`src/rtl/sync_fifo_flex_pkg.sv`:
```
// -----------------------------------------------------------------------------
// fifo_pkg
// Shared definitions for sync_fifo_flex:
//   - ptr_width()    : pointer/count width for a given address width
//   - MODE_STD/FWFT  : read-mode selector values for the FWFT parameter
//   - fifo_flags_t   : the four occupancy flags
//   - decode_flags() : occupancy count -> flags
// -----------------------------------------------------------------------------
package fifo_pkg;

    localparam int MODE_STD  = 0;
    localparam int MODE_FWFT = 1;

    // One extra bit so that a completely full FIFO (count == DEPTH) is
    // representable and so that the pointers can tell full from empty.
    function automatic int ptr_width(input int addrwidth);
        return addrwidth + 1;
    endfunction

    typedef struct packed {
        logic full;
        logic empty;
        logic almost_full;
        logic almost_empty;
    } fifo_flags_t;

    function automatic fifo_flags_t decode_flags(input int count,
                                                 input int depth,
                                                 input int af_level,
                                                 input int ae_level);
        fifo_flags_t f;
        f.full         = (count == depth);
        f.empty        = (count == 0);
        f.almost_full  = (count >= af_level);
        f.almost_empty = (count <= ae_level);
        return f;
    endfunction

endpackage

```
`src/rtl/sync_fifo_flex_if.sv`:
```
// -----------------------------------------------------------------------------
// sync_fifo_flex_if
// Bus bundle between a FIFO user (master) and sync_fifo_flex (slave).
//   I_data_in, I_wren, I_rden        : write data / write request / read request
//   O_data_out, O_valid              : read data and its qualifier
//   full, empty, almost_full,
//   almost_empty, O_count            : occupancy status
// Optional (macro SYNC_FIFO_ERR_FLAGS_EN):
//   I_clr_err, O_overflow, O_underflow : sticky error flags and their clear
//
// Handshake: a write is accepted on a rising clk edge when I_wren=1 and
// full=0; a read is accepted when I_rden=1 and empty=0. Requests made while
// full/empty are dropped without side effects. O_valid qualifies O_data_out:
// in standard mode it pulses for one cycle after each accepted read, in FWFT
// mode it is simply !empty and the head word is presented on O_data_out.
// -----------------------------------------------------------------------------
interface sync_fifo_flex_if #(
    parameter int DATAWIDTH = 8,
    parameter int ADDRWIDTH = 5
);
    logic [DATAWIDTH-1:0] I_data_in;
    logic                 I_wren;
    logic                 I_rden;
    logic [DATAWIDTH-1:0] O_data_out;
    logic                 O_valid;
    logic                 full;
    logic                 empty;
    logic                 almost_full;
    logic                 almost_empty;
    logic [ADDRWIDTH:0]   O_count;
`ifdef SYNC_FIFO_ERR_FLAGS_EN
    logic                 I_clr_err;
    logic                 O_overflow;
    logic                 O_underflow;
`endif

    modport master (
        output I_data_in, I_wren, I_rden,
`ifdef SYNC_FIFO_ERR_FLAGS_EN
        output I_clr_err,
        input  O_overflow, O_underflow,
`endif
        input  O_data_out, O_valid, full, empty, almost_full, almost_empty, O_count
    );

    modport slave (
        input  I_data_in, I_wren, I_rden,
`ifdef SYNC_FIFO_ERR_FLAGS_EN
        input  I_clr_err,
        output O_overflow, O_underflow,
`endif
        output O_data_out, O_valid, full, empty, almost_full, almost_empty, O_count
    );

endinterface

```
`src/rtl/sync_fifo_flex_mem_sdp.sv`:
```
// -----------------------------------------------------------------------------
// fifo_mem_sdp
// Simple dual-port register array: one synchronous write port, one
// asynchronous (combinational) read port. Contents are never reset.
//   i_clk   : write clock
//   i_we    : write enable
//   i_waddr : write address
//   i_wdata : write data
//   i_raddr : read address
//   o_rdata : read data (combinational)
// -----------------------------------------------------------------------------
module fifo_mem_sdp #(
    parameter int DATAWIDTH = 8,
    parameter int ADDRWIDTH = 5
) (
    input  logic                 i_clk,
    input  logic                 i_we,
    input  logic [ADDRWIDTH-1:0] i_waddr,
    input  logic [DATAWIDTH-1:0] i_wdata,
    input  logic [ADDRWIDTH-1:0] i_raddr,
    output logic [DATAWIDTH-1:0] o_rdata
);
    localparam int DEPTH = 1 << ADDRWIDTH;

    logic [DATAWIDTH-1:0] r_mem [DEPTH];

    always_ff @(posedge i_clk) begin
        if (i_we) begin
            r_mem[i_waddr] <= i_wdata;
        end
    end

    assign o_rdata = r_mem[i_raddr];

endmodule

```
`src/rtl/sync_fifo_flex.sv`:
```
// -----------------------------------------------------------------------------
// sync_fifo_flex
// Single-clock FIFO with occupancy count, almost-full/almost-empty
// thresholds and a selectable standard (registered) or first-word-fall-
// through read mode.
//   clk  : rising-edge clock
//   rst  : asynchronous active-high reset
//   bus  : sync_fifo_flex_if.slave (data, requests, output, status flags)
// Optional feature macro: SYNC_FIFO_ERR_FLAGS_EN adds sticky overflow /
// underflow flags with a clear input.
// -----------------------------------------------------------------------------
module sync_fifo_flex
    import fifo_pkg::*;
#(
    parameter int DATAWIDTH = 8,
    parameter int ADDRWIDTH = 5,
    parameter int AF_LEVEL  = 28,
    parameter int AE_LEVEL  = 4,
    parameter int FWFT      = 0
) (
    input  logic             clk,
    input  logic             rst,
    sync_fifo_flex_if.slave  bus
);
    localparam int PW    = ptr_width(ADDRWIDTH);
    localparam int DEPTH = 1 << ADDRWIDTH;

    logic [PW-1:0]        r_wr_ptr;
    logic [PW-1:0]        r_rd_ptr;
    logic [PW-1:0]        r_count;
    fifo_flags_t          w_flags;
    logic                 w_wr_acc;
    logic                 w_rd_acc;
    logic [DATAWIDTH-1:0] w_rd_data;

    // All flags come from the registered count, so they move exactly one
    // cycle after the edge that accepted the write/read.
    assign w_flags  = decode_flags(int'(r_count), DEPTH, AF_LEVEL, AE_LEVEL);
    assign w_wr_acc = bus.I_wren & ~w_flags.full;
    assign w_rd_acc = bus.I_rden & ~w_flags.empty;

    fifo_mem_sdp #(
        .DATAWIDTH (DATAWIDTH),
        .ADDRWIDTH (ADDRWIDTH)
    ) u_mem (
        .i_clk   (clk),
        .i_we    (w_wr_acc),
        .i_waddr (r_wr_ptr[ADDRWIDTH-1:0]),
        .i_wdata (bus.I_data_in),
        .i_raddr (r_rd_ptr[ADDRWIDTH-1:0]),
        .o_rdata (w_rd_data)
    );

    always_ff @(posedge clk or posedge rst) begin
        if (rst) begin
            r_wr_ptr <= '0;
            r_rd_ptr <= '0;
            r_count  <= '0;
        end else begin
            if (w_wr_acc) r_wr_ptr <= r_wr_ptr + PW'(1);
            if (w_rd_acc) r_rd_ptr <= r_rd_ptr + PW'(1);
            r_count <= r_count + PW'(w_wr_acc) - PW'(w_rd_acc);
        end
    end

    // The pointer distance and the separately kept count must never disagree.
    a_count_matches_ptrs : assert property (@(posedge clk) disable iff (rst)
        r_count == PW'(r_wr_ptr - r_rd_ptr));

    assign bus.full         = w_flags.full;
    assign bus.empty        = w_flags.empty;
    assign bus.almost_full  = w_flags.almost_full;
    assign bus.almost_empty = w_flags.almost_empty;
    assign bus.O_count      = r_count;

    generate
        if (FWFT == MODE_FWFT) begin : g_fwft
            // Head word is presented directly. It is forced to zero while
            // empty so the output is defined after reset even though the
            // array itself is never cleared.
            assign bus.O_valid    = ~w_flags.empty;
            assign bus.O_data_out = w_flags.empty ? '0 : w_rd_data;
        end else begin : g_std
            logic [DATAWIDTH-1:0] r_data;
            logic                 r_valid;

            always_ff @(posedge clk or posedge rst) begin
                if (rst) begin
                    r_data  <= '0;
                    r_valid <= 1'b0;
                end else begin
                    r_valid <= w_rd_acc;
                    if (w_rd_acc) r_data <= w_rd_data;
                end
            end

            assign bus.O_valid    = r_valid;
            assign bus.O_data_out = r_data;
        end
    endgenerate

`ifdef SYNC_FIFO_ERR_FLAGS_EN
    logic r_overflow;
    logic r_underflow;

    // Sticky; a new error in the same cycle as a clear wins.
    always_ff @(posedge clk or posedge rst) begin
        if (rst) begin
            r_overflow  <= 1'b0;
            r_underflow <= 1'b0;
        end else begin
            if (bus.I_wren & w_flags.full)       r_overflow <= 1'b1;
            else if (bus.I_clr_err)              r_overflow <= 1'b0;
            if (bus.I_rden & w_flags.empty)      r_underflow <= 1'b1;
            else if (bus.I_clr_err)              r_underflow <= 1'b0;
        end
    end

    assign bus.O_overflow  = r_overflow;
    assign bus.O_underflow = r_underflow;
`endif

endmodule

```
`src/flat_wrapper.sv`:
```
// flat-port wrapper written by rule: the top's interface ports become plain ports
module sync_fifo_flex_flat import fifo_pkg::*;
#(
    parameter int DATAWIDTH = 8,
    parameter int ADDRWIDTH = 5,
    parameter int AF_LEVEL  = 28,
    parameter int AE_LEVEL  = 4,
    parameter int FWFT      = 0
)
  (clk, rst, bus_I_data_in, bus_I_wren, bus_I_rden, bus_O_data_out, bus_O_valid, bus_full, bus_empty, bus_almost_full, bus_almost_empty, bus_O_count);
  sync_fifo_flex_if #(.DATAWIDTH(DATAWIDTH), .ADDRWIDTH(ADDRWIDTH)) bus_i ();
  input  logic clk;
  input  logic rst;
  input wire logic [$bits(bus_i.I_data_in)-1:0] bus_I_data_in;
  input wire logic [$bits(bus_i.I_wren)-1:0] bus_I_wren;
  input wire logic [$bits(bus_i.I_rden)-1:0] bus_I_rden;
  output wire logic [$bits(bus_i.O_data_out)-1:0] bus_O_data_out;
  output wire logic [$bits(bus_i.O_valid)-1:0] bus_O_valid;
  output wire logic [$bits(bus_i.full)-1:0] bus_full;
  output wire logic [$bits(bus_i.empty)-1:0] bus_empty;
  output wire logic [$bits(bus_i.almost_full)-1:0] bus_almost_full;
  output wire logic [$bits(bus_i.almost_empty)-1:0] bus_almost_empty;
  output wire logic [$bits(bus_i.O_count)-1:0] bus_O_count;
  assign bus_i.I_data_in = bus_I_data_in;
  assign bus_i.I_wren = bus_I_wren;
  assign bus_i.I_rden = bus_I_rden;
  assign bus_O_data_out = bus_i.O_data_out;
  assign bus_O_valid = bus_i.O_valid;
  assign bus_full = bus_i.full;
  assign bus_empty = bus_i.empty;
  assign bus_almost_full = bus_i.almost_full;
  assign bus_almost_empty = bus_i.almost_empty;
  assign bus_O_count = bus_i.O_count;
  sync_fifo_flex #(.DATAWIDTH(DATAWIDTH), .ADDRWIDTH(ADDRWIDTH), .AF_LEVEL(AF_LEVEL), .AE_LEVEL(AE_LEVEL), .FWFT(FWFT)) u_core (.clk(clk), .rst(rst), .bus(bus_i));
endmodule
```
`config.mk`:
```
export PLATFORM = ihp-sg13g2
export DESIGN_NAME = sync_fifo_flex_flat
export DESIGN_NICKNAME = d
export VERILOG_FILES = /design/src/rtl/sync_fifo_flex_pkg.sv /design/src/rtl/sync_fifo_flex_if.sv /design/src/rtl/sync_fifo_flex_mem_sdp.sv /design/src/rtl/sync_fifo_flex.sv /design/src/flat_wrapper.sv
export SDC_FILE = /design/constraint.sdc
export NUM_CORES = 1
export LEC_CHECK = 0
export BUFFER_PORTS_ARGS = -buffer_cell sg13g2_buf_2
export CORE_MARGIN = 20
export CORE_UTILIZATION = 45
export CTS_CLUSTER_DIAMETER = 100
export DETAILED_ROUTE_END_ITERATION = 8
export PLACE_DENSITY_LB_ADDON = 0.1
export RECOVER_POWER = 50
export SYNTH_ARGS = -nofsm -noshare
export SYNTH_HDL_FRONTEND = slang
export SYNTH_SLANG_ARGS = --single-unit
```
`constraint.sdc`:
```
create_clock -name clk -period 2.6 [get_ports clk]
set_clock_uncertainty 0.2 [all_clocks]
set_input_delay 0.26 -clock clk [delete_from_list [all_inputs] [get_ports clk]]
set_output_delay 0.26 -clock clk [all_outputs]
set_load 0.02 [all_outputs]
```
==> metrics, run 1 <==
RSZ-0062 raised after global routing false; Post-Syn Area 24,200 um^2; wire per inst 33.4 um; share of cells above drive strength 1 6.17%; 1st-iter DRT viols 219; DIE WIDTH 272 um; count of final setup violators 0; Total Neg Setup Slack 0 ns; critical path class register to register; worst path bufs/invs 1; Worst EP required 2.58 ns; Fin. Hold Viols 0; CP Cell Sequence nor4_1 -> nand3b_1 -> and2_1 -> nand3_1 -> buf_1 -> nor2b_2 -> mux2_1; Hold Slack 0.0286 ns; top_reg_cell synth dfrbpq_1; tap cells 0; initial antenna violation count 0; CTS max path bufs 3; I/O Buffers 30; vias in the first global route 8,537; CTS buffer count 45; post-route antenna net violation count 0; Area Growth Syn to Fin 15.8%; CTS Sinks 281; Cells after Synth 925; share of the synthesized area in the top cell type 56.9%; Total Wirelength 42,300 um; status completed; root buffer cell buf_8; Post-Syn Area per Cell 26.2 um^2; final cycle utilization of the critical path 79.2%; die area 73,900 um^2; TritonCTS clock tree done; achievable frequency 485 MHz; overall power 17.3 mW; Slew Viols, Final 0; most common cell after layout, fill and taps aside dfrbpq_1; Starting Density 46.1%; Congestion Overflow GR 0; GR Util All Layers 7.65%; post-synthesis sequential area ratio 56.9%; Critical Path AT 2.04 ns; Tmin final 2.06 ns; placement row count 60; Cell variety after synth 35; Leak 1720 nW; VDD IR max 8990 uV; drt first pass iters 4; Die Ht 272 um; Power Dens Cells 616 nW/um^2; most frequent cells in the layout dfrbpq_1, mux2_1, tiehi; Worst Path Max Fanout 8; HP Class input pin to register; Post-DP HPWL 31,500 um; Fillers 2,717; ranking of synthesized cells by area dfrbpq_1, mux2_1, mux4_1; synth warn 1; CP delay by family, top simple AND/OR/NAND/NOR gates; Worst Max-Slew Pin Slew 0.529 ns; max-fanout violation count 0; synthesis-stage register bit count 281; Slowest-stage cell, CP nand3_1; pin count of the biggest net entering global routing 9; Floorplan Core Area 52,500 um^2; Critical Path End Type register; H-tree levels 3; Nets 1,272; first-pass GRT wire length 63,900 um; Max Cap Violations 0; CP peak stage delay 0.36 ns; Setup crit start kind register; largest area contributor in the netlist dfrbpq_1; DR vias/cell 5.96; Slew HR 78.9%; gpl congestion 0.463; DRC viols 0; Vias 7,535; Clk pin slew, worst setup/hold paths 0.03 ns; worst skew pair latency 0.30 ns; io pins 31; post-cts resize count 0; ANT cells 0
[worst reg2reg max path: stages (launching register included)]
cell      delay (ns)
dfrbpq_1        0.24
nor4_1          0.09
nand3b_1        0.10
and2_1          0.18
nand3_1         0.36
buf_1           0.24
nor2b_2         0.28
mux2_1          0.23
[cells by family after synthesis]
| group | share of synthesized area [%] |
|---|---|
| flops | 56.9 |
| mux | 30.2 |
| other cells | 0.0300 |
| simple gates | 4.56 |
| xor+xnor | 0.960 |
| compound gates | 2.09 |
| buf+inv | 5.29 |
[final timing paths]
| path | endpoint | slack, ns | cells past startpoint | startpoint |
|---|---|---|---|---|
| max | u_core.u_mem.r_mem[11][1] | 0.54 | 7 | u_core.bus.O_count[1] |
| min | u_core.u_mem.r_mem[26][7] | 0.03 | 2 | bus_I_data_in[7] |
| max reg2reg | u_core.u_mem.r_mem[11][1] | 0.54 | 7 | u_core.bus.O_count[1] |
| min reg2reg | u_core.r_rd_ptr[4] | 0.08 | 1 | u_core.r_rd_ptr[4] |
| max in group asynchronous | u_core.bus.O_data_out[7] | 1.56 | 4 | rst |
| min in group asynchronous | u_core.bus.O_valid | 0.10 | 2 | rst |
[registers in the layout, summed over array words and instances (netlist names)]
signal	flops
u_core.r_rd_ptr	5
u_core.bus.O_valid	1
u_core.u_mem.r_mem	256
u_core.r_wr_ptr	5
u_core.bus.O_count	6
u_core.bus.O_data_out	8
[area by class of cell]
| cell class | count | area, um^2 | area share [%] |
|---|---|---|---|
| Clock inverter | 1 | 5.44 | 0.0194 |
| Sequential cell | 281 | 13800 | 49.1 |
| Multi-Input combinational cell | 522 | 9130 | 32.6 |
| Timing Repair Buffer | 140 | 1120 | 4.01 |
| Inverter | 14 | 76.2 | 0.272 |
| Tie cell | 256 | 1860 | 6.63 |
| Clock buffer | 50 | 2070 | 7.39 |
[Yosys cell counts, drive strengths merged, types with 2 or more instances]
master and count:
a21o 5, dfrbpq 281, inv 14, xor2 3, xnor2 13, a221oi 5
nor2b 10, nand3b 3, mux2 270, nand4 4, and2 5, nor2 37
or2 8, nor3 8, mux4 63, o21ai 20, a21oi 10, a22oi 9
nand2b 13, buf 107, nand3 8, or3 3, nor4 2, nand2 21
[power by group]
| part | total [mW] | internal (mW) | switching (mW) |
|---|---|---|---|
| clock | 3.83 | 2.54 | 1.29 |
| sequential | 9.07 | 8.38 | 0.696 |
| combinational | 4.37 | 2.57 | 1.80 |
| total | 17.3 | 13.5 | 3.78 |
[stage by stage]
step	worst slack, ns	cells	util, %	cell area [um^2]
after CTS	0.544	1264	53.5	28100
after global placement	0.622	1206	49.3	25900
after detailed placement	0.567	1206	49.3	25900
after floorplan	0.924	1180	-	26000
final	0.540	1264	53.4	28000
after global routing	0.347	1264	53.4	28000
[timing repair]
item | in CTS | in global routing
setup buffers | 0 | 0
hold buffers | 7 | 0
hold endpoints to repair | 22 | 0
[metal layers]
| layer | GRT usage (%) | routed length [um] | up-vias |
|---|---|---|---|
| Metal5 | 0 | 0 | - |
| Metal4 | 0.140 | 509 | 0 |
| Metal3 | 14.1 | 21400 | 43 |
| Metal2 | 16.6 | 20400 | 3478 |
| Metal1 | - | - | 4014 |
No activity file was read; power rests on OpenSTA's default activity.
==> run 2, diff against run 1 <==
==> constraint.sdc (replaced) <==
create_clock -name clk -period 2 [get_ports clk]
set_clock_uncertainty 0.2 [all_clocks]
set_input_delay 0.2 -clock clk [delete_from_list [all_inputs] [get_ports clk]]
set_output_delay 0.2 -clock clk [all_outputs]
set_load 0.02 [all_outputs]
==> run 2 against run 1 <==
Compared with the run above:
- non-clock buffer count up 4
- final area increased by 0.55%
- critical path depth increased by 1
- fmax increased by 9.8%
- sequential share of layout area down 0.27 points
- clock power rose by 30%
- utilization increased by 0.29 points
- highest routed layer unchanged
==> metrics, run 2 (synthesis gave the netlist of run 1 again) <==
first-pass GRT wire length 64,700 um (+1.3%); Total Neg Setup Slack 0 ns (unchanged); Fillers 2,707 (-0.37%); 1st-iter DRT viols 254 (+16%); Post-CTS Setup Inserts 0 (unchanged); VDD IR max 12,600 uV (+40%); GR Util All Layers 7.72% (+0.078 points); Area Growth Syn to Fin 16.5%; busiest layer in global routing Metal2; Largest register FFs 256 (unchanged); count of final setup violators 0 (unchanged); wire per inst 33.6 um (+0.56%); Fin. Hold Viols 0 (unchanged); achievable frequency 533 MHz (+9.8%); I/O Buffers 30 (unchanged); cell count after placement 1,208 (+0.17%); dpl ws 0.125 ns (-0.442 ns); Metal2 GRT Util 17.2% (+0.65 points); initial antenna violation count 0 (unchanged); fin cells 1,268 (+0.32%); tap cells 0 (unchanged); max-fanout violation count 0 (unchanged); CTS max path bufs 3 (unchanged); DR vias/cell 5.94 (-0.30%); placement row count 60 (unchanged); Post-Layout Inst Area 28,200 um^2 (+0.55%); R2R depth 8 (+1); root buffer cell buf_8; Metal4 usage 0% (-0.14 points); pin count of the biggest net entering global routing 9 (unchanged); Congestion Overflow GR 0 (unchanged); Tmin final 1.88 ns (-0.184 ns); Starting Density 46.1% (unchanged); critical path class register to register; Total Wirelength 42,700 um (+0.88%); Max Cap Violations 0 (unchanged); Setup WS post-layout 0.123 ns (-0.416 ns); Nets 1,276 (+0.31%); Hold Slack 0.0179 ns (-0.0107 ns); Post-DP HPWL 31,200 um (-0.86%); dpl cell area 26,000 um^2 (+0.48%); Slew HR 80.5% (+1.6 points); Worst Max-Slew Pin Slew 0.488 ns (-0.0409 ns); Worst Path Max Fanout 8 (unchanged); Slew Viols, Final 0 (unchanged); most common cell after layout, fill and taps aside dfrbpq_1; Die Ht 272 um (unchanged); HP Class input pin to register; most frequent cells in the layout dfrbpq_1, mux2_1, tiehi; Util after Layout 53.7% (+0.29 points); final cycle utilization of the critical path 93.8% (+15 points); vias in the first global route 8,676 (+1.6%); TritonCTS clock tree done; CTS Sinks 281 (unchanged); post-route antenna net violation count 0 (unchanged); H-tree levels 3 (unchanged); Leak 1710 nW (-0.34%); RSZ-0062 raised after global routing true; Critical Path AT 1.86 ns (-0.18 ns); overall power 22.5 mW (+31%); Most flops, register u_core.u_mem.r_mem; hold path depth 2 (unchanged); Clk pin slew, worst setup/hold paths 0.03 ns (about the same); ANT cells 0 (unchanged); status completed; Critical Path End Type register; DIE WIDTH 272 um (unchanged); routing usage on Metal3 14.0% (-0.12 points); CTS buffer count 45 (unchanged); drt first pass iters 4 (unchanged); Vias 7,536 (+0.013%); die area 73,900 um^2 (unchanged); Floorplan Core Area 52,500 um^2 (unchanged); gpl congestion 0.466 (+0.54%); share of cells above drive strength 1 7.33% (+1.2 points); Power Dens Cells 800 nW/um^2 (+30%); worst skew pair latency 0.31 ns (about the same); DRC viols 0 (unchanged); io pins 31 (unchanged); Worst EP required 1.98 ns (-0.60 ns); Setup crit start kind register
run 2: cell types whose count changed in the layout (fill, tap and decap cells not counted):
cell / previous run / this run
buf_1: 112 / 103
buf_2: 20 / 26
buf_4: 1 / 2
buf_8: 9 / 13
dlygate4sd3_1: 7 / 9
inv_1: 15 / 14
inv_4: 0 / 1
nand2_1: 21 / 20
nand2_2: 0 / 1
nor2_1: 33 / 32
nor2_2: 4 / 5
nor4_1: 2 / 1
nor4_2: 0 / 1
run 2: timing repair:
item                       4_1_cts  5_1_grt
hold buffers                     9        0
hold endpoints to repair        30        0
setup endpoints to repair        0        8
gates resized for setup          0        1
run 2: worst paths after layout:
| kind | startpoint | to | slack (ns) |
|---|---|---|---|
| worst max-delay path | u_core.bus.O_count[1] | u_core.u_mem.r_mem[16][6] | 0.12 |
| worst min-delay path | bus_I_data_in[3] | u_core.u_mem.r_mem[19][3] | 0.02 |
| max in group asynchronous | rst | u_core.bus.O_data_out[0] | 1.21 |
| worst max register to register | u_core.bus.O_count[1] | u_core.u_mem.r_mem[16][6] | 0.12 |
| min in group asynchronous | rst | u_core.r_wr_ptr[0] | 0.06 |
| worst min register to register | u_core.u_mem.r_mem[16][2] | u_core.u_mem.r_mem[16][2] | 0.11 |
run 2: where the power goes:
group | switching [mW] | internal [mW]
Sequential | 0.855 | 10.9
Clock | 1.69 | 3.30
Combinational | 2.39 | 3.42
run 2: area by class of cell:
| cell class | count | area, um^2 | share of cell area [%] |
|---|---|---|---|
| tie | 256 | 1860 | 6.59 |
| timing repair buffer | 144 | 1250 | 4.45 |
| clock buffer | 50 | 2070 | 7.35 |
| inverter | 14 | 81.6 | 0.290 |
| sequential | 281 | 13800 | 48.8 |
| multi-input combinational | 522 | 9140 | 32.4 |
| clock inverter | 1 | 5.44 | 0.0193 |
run 2: routing by layer:
metal	vias up	routed length, um
Metal5	-	0
Metal4	0	270
Metal3	32	21300
Metal2	3484	21100
Metal1	4020	-
run 2: worst max-delay path: stages, from the launching register on:
cell and delay [ns]:
dfrbpq_1 0.25, nor4_2 0.08, nand3b_1 0.07, buf_1 0.12, nand2_2 0.09, nor3_1 0.10, buf_1 0.18, nand2_1 0.43
mux2_1 0.23
==> run 3, diff against run 2 <==
--- a/config.mk
+++ b/config.mk
@@ -5,6 +5,7 @@
 export SDC_FILE = /design/constraint.sdc
 export NUM_CORES = 1
 export LEC_CHECK = 0
+export ABC_AREA = 1
 export BUFFER_PORTS_ARGS = -buffer_cell sg13g2_buf_2
 export CORE_MARGIN = 20
 export CORE_UTILIZATION = 45
==> run 3 against run 2 <==
Compared with the run above:
- sequential share of layout area decreased by 1.2 points
- wire length increased by 17%
- sequential power hardly changed
- total power decreased by 1.3%
- global-route usage up 0.88 points
- critical path type unchanged
- critical endpoint is now u_core.u_mem.r_mem[19][4]
==> metrics, run 3 <==
HP Class input pin to register; Post-DP HPWL 37,800 um (+21%); Clk pin slew, worst setup/hold paths 0.03 ns (about the same); root buffer cell buf_8; synth warn 1 (unchanged); Cell variety after synth 29 (-17%); Slew HR 83.4% (+2.8 points); CTS max path bufs 3 (unchanged); Slowest-stage cell, CP dfrbpq_1; Worst EP required 1.97 ns (about the same); Slew Viols, Final 0 (unchanged); Critical Path AT 1.77 ns (-0.09 ns); Max Cap Violations 0 (unchanged); CTS Sinks 281 (unchanged); count of final setup violators 0 (unchanged); initial antenna violation count 0 (unchanged); final cycle utilization of the critical path 89.7% (-4.1 points); Critical Path End Type register; ranking of synthesized cells by area dfrbpq_1, o21ai_1, nand2_1; share of the synthesized area in the top cell type 56.1% (-0.84 points); most frequent cells in the layout nand2_1, dfrbpq_1, o21ai_1; CP delay by family, top simple AND/OR/NAND/NOR gates; Post-Syn Area 24,600 um^2 (+1.5%); top_reg_cell synth dfrbpq_1; I/O Buffers 30 (unchanged); Most flops, register u_core.u_mem.r_mem; vias in the first global route 11,180 (+29%); DR vias/cell 5.75 (-3.2%); DRC viols 0 (unchanged); status completed; 1st-iter DRT viols 453 (+78%); ANT cells 0 (unchanged); VDD IR max 23,300 uV (+86%); CTS buffer count 45 (unchanged); dpl ws 0.227 ns (+0.102 ns); most common cell after layout, fill and taps aside nand2_1; drt first pass iters 4 (unchanged); pin count of the biggest net entering global routing 9 (unchanged); GR Util All Layers 8.60% (+0.88 points); Reg2Reg Setup Slack 0.21 ns (+0.08 ns); CP peak stage delay 0.24 ns (-0.19 ns); worst skew pair latency 0.31 ns (about the same); largest area contributor in the netlist dfrbpq_1; most frequent cell after synthesis nand2_1; Post-Syn Area per Cell 16.7 um^2 (-36%); die area 74,900 um^2 (+1.3%); Nets 1,911 (+50%); wire per inst 26.2 um (-22%); Tmin final 1.79 ns (-0.0819 ns); DIE WIDTH 274 um (+0.64%); critical path class register to register; Setup crit start kind register; io pins 31 (unchanged); Die Ht 274 um (+0.64%); Power Dens Cells 770 nW/um^2 (-3.7%); achievable frequency 557 MHz (+4.6%); Setup WS post-layout 0.205 ns (+0.0819 ns); Area Growth Syn to Fin 17.7%; Post-CTS Setup Inserts 0 (unchanged); post-synthesis sequential area ratio 56.1% (-0.84 points); Total Wirelength 49,800 um (+17%); TritonCTS clock tree done; gpl congestion 0.494 (+6.0%); Largest register FFs 256 (unchanged); CP Cell Sequence nor2_1 -> nand2_1 -> nor3_2 -> nor2b_2 -> nand2_2 -> nor2_1 -> buf_2 -> nand2_2 -> buf_1 -> o21ai_1; post-route antenna net violation count 0 (unchanged); Fin. Hold Viols 0 (unchanged); first-pass GRT wire length 76,200 um (+18%); Vias 10,947 (+45%); Starting Density 45.7% (-0.45 points); Floorplan Core Area 53,800 um^2 (+2.5%); RSZ-0062 raised after global routing false; tap cells 0 (unchanged); H-tree levels 3 (unchanged); synthesis-stage register bit count 281 (unchanged); Worst Path Max Fanout 8 (unchanged); Total Neg Setup Slack 0 ns (unchanged); Congestion Overflow GR 0 (unchanged); Cells after Synth 1,473 (+59%); Worst Max-Slew Pin Slew 0.417 ns (-0.0707 ns); placement row count 61 (+1.7%); Commonest cells post-synth nand2_1, dfrbpq_1, o21ai_1; Util after Layout 53.7% (about the same); Leak 1690 nW (-1.0%); max-fanout violation count 0 (unchanged); overall power 22.3 mW (-1.3%); worst path bufs/invs 2 (unchanged); share of cells above drive strength 1 6.83% (-0.50 points)
-- run 3: cell count changes after synthesis, sizes merged, moves of 8 or more --
cell and change:
nand2 +333, mux2 -270, o21ai +248, nand3 +173, nand2b +109, mux4 -63
a21oi +34, nor2 -25, inv +22, a22oi +14, or2 -8
-- run 3: path summary, 6_finish.rpt --
check / from / to / depth (start not counted)
setup / recovery: u_core.bus.O_count[1] / u_core.u_mem.r_mem[19][4] / 10
hold / removal: bus_I_data_in[5] / u_core.u_mem.r_mem[10][5] / 3
setup reg to reg: u_core.bus.O_count[1] / u_core.u_mem.r_mem[19][4] / 10
hold reg to reg: u_core.u_mem.r_mem[9][5] / u_core.u_mem.r_mem[9][5] / 2
max in group asynchronous: rst / u_core.bus.O_valid / 3
min in group asynchronous: rst / u_core.bus.O_data_out[5] / 2
-- run 3: kinds of logic after synthesis --
logic type,Yosys count,share of synthesized area [%]
simple gates,688,23.5
other cells,1,0.0296
compound gates,338,12.7
xor+xnor,17,1.00
flops,281,56.1
buf+inv,148,6.71
-- run 3: power by group --
group | switching [mW] | internal (mW)
clock network | 1.72 | 3.30
logic | 3.47 | 2.25
registers | 0.828 | 10.7
total | 6.01 | 16.2
-- run 3: repair_timing --
item | in CTS | in global routing
gates resized for setup | 0 | 0
hold buffers | 2 | 0
hold endpoints to repair | 4 | 0
-- run 3: through the flow --
step | instances | instance area (um^2) | hold slack [ns]
floorplan | 1728 | 26400 | 0.0647
CTS | 1903 | 29000 | 0.0111
finish | 1903 | 28900 | 0.0349
global placement | 1850 | 26900 | 0.0759
global route | 1903 | 28900 | 0.0280
detailed placement | 1850 | 26900 | 0.0785
-- run 3: metal layers --
layer | global-route usage, % | routed length (um)
Metal4 | 0 | 1050
Metal5 | 0 | 0
Metal2 | 20.8 | 26200
Metal3 | 14.2 | 22600
-- run 3: cell type report --
cell class,instances,area (um^2)
fill,3092,24900
clock inverter,1,5.44
inverter,36,201
sequential,281,13800
multi-input combinational,1043,9070
clock buffer,50,2070
tie,256,1860
timing repair buffer,236,1930
-- run 3: worst register-to-register path: stages (launching register included) --
cell and delay, ns:
dfrbpq_1 0.24, nor2_1 0.11, nand2_1 0.08, nor3_2 0.05, nor2b_2 0.15, nand2_2 0.10, nor2_1 0.07, buf_2 0.21
nand2_2 0.19, buf_1 0.16, o21ai_1 0.11
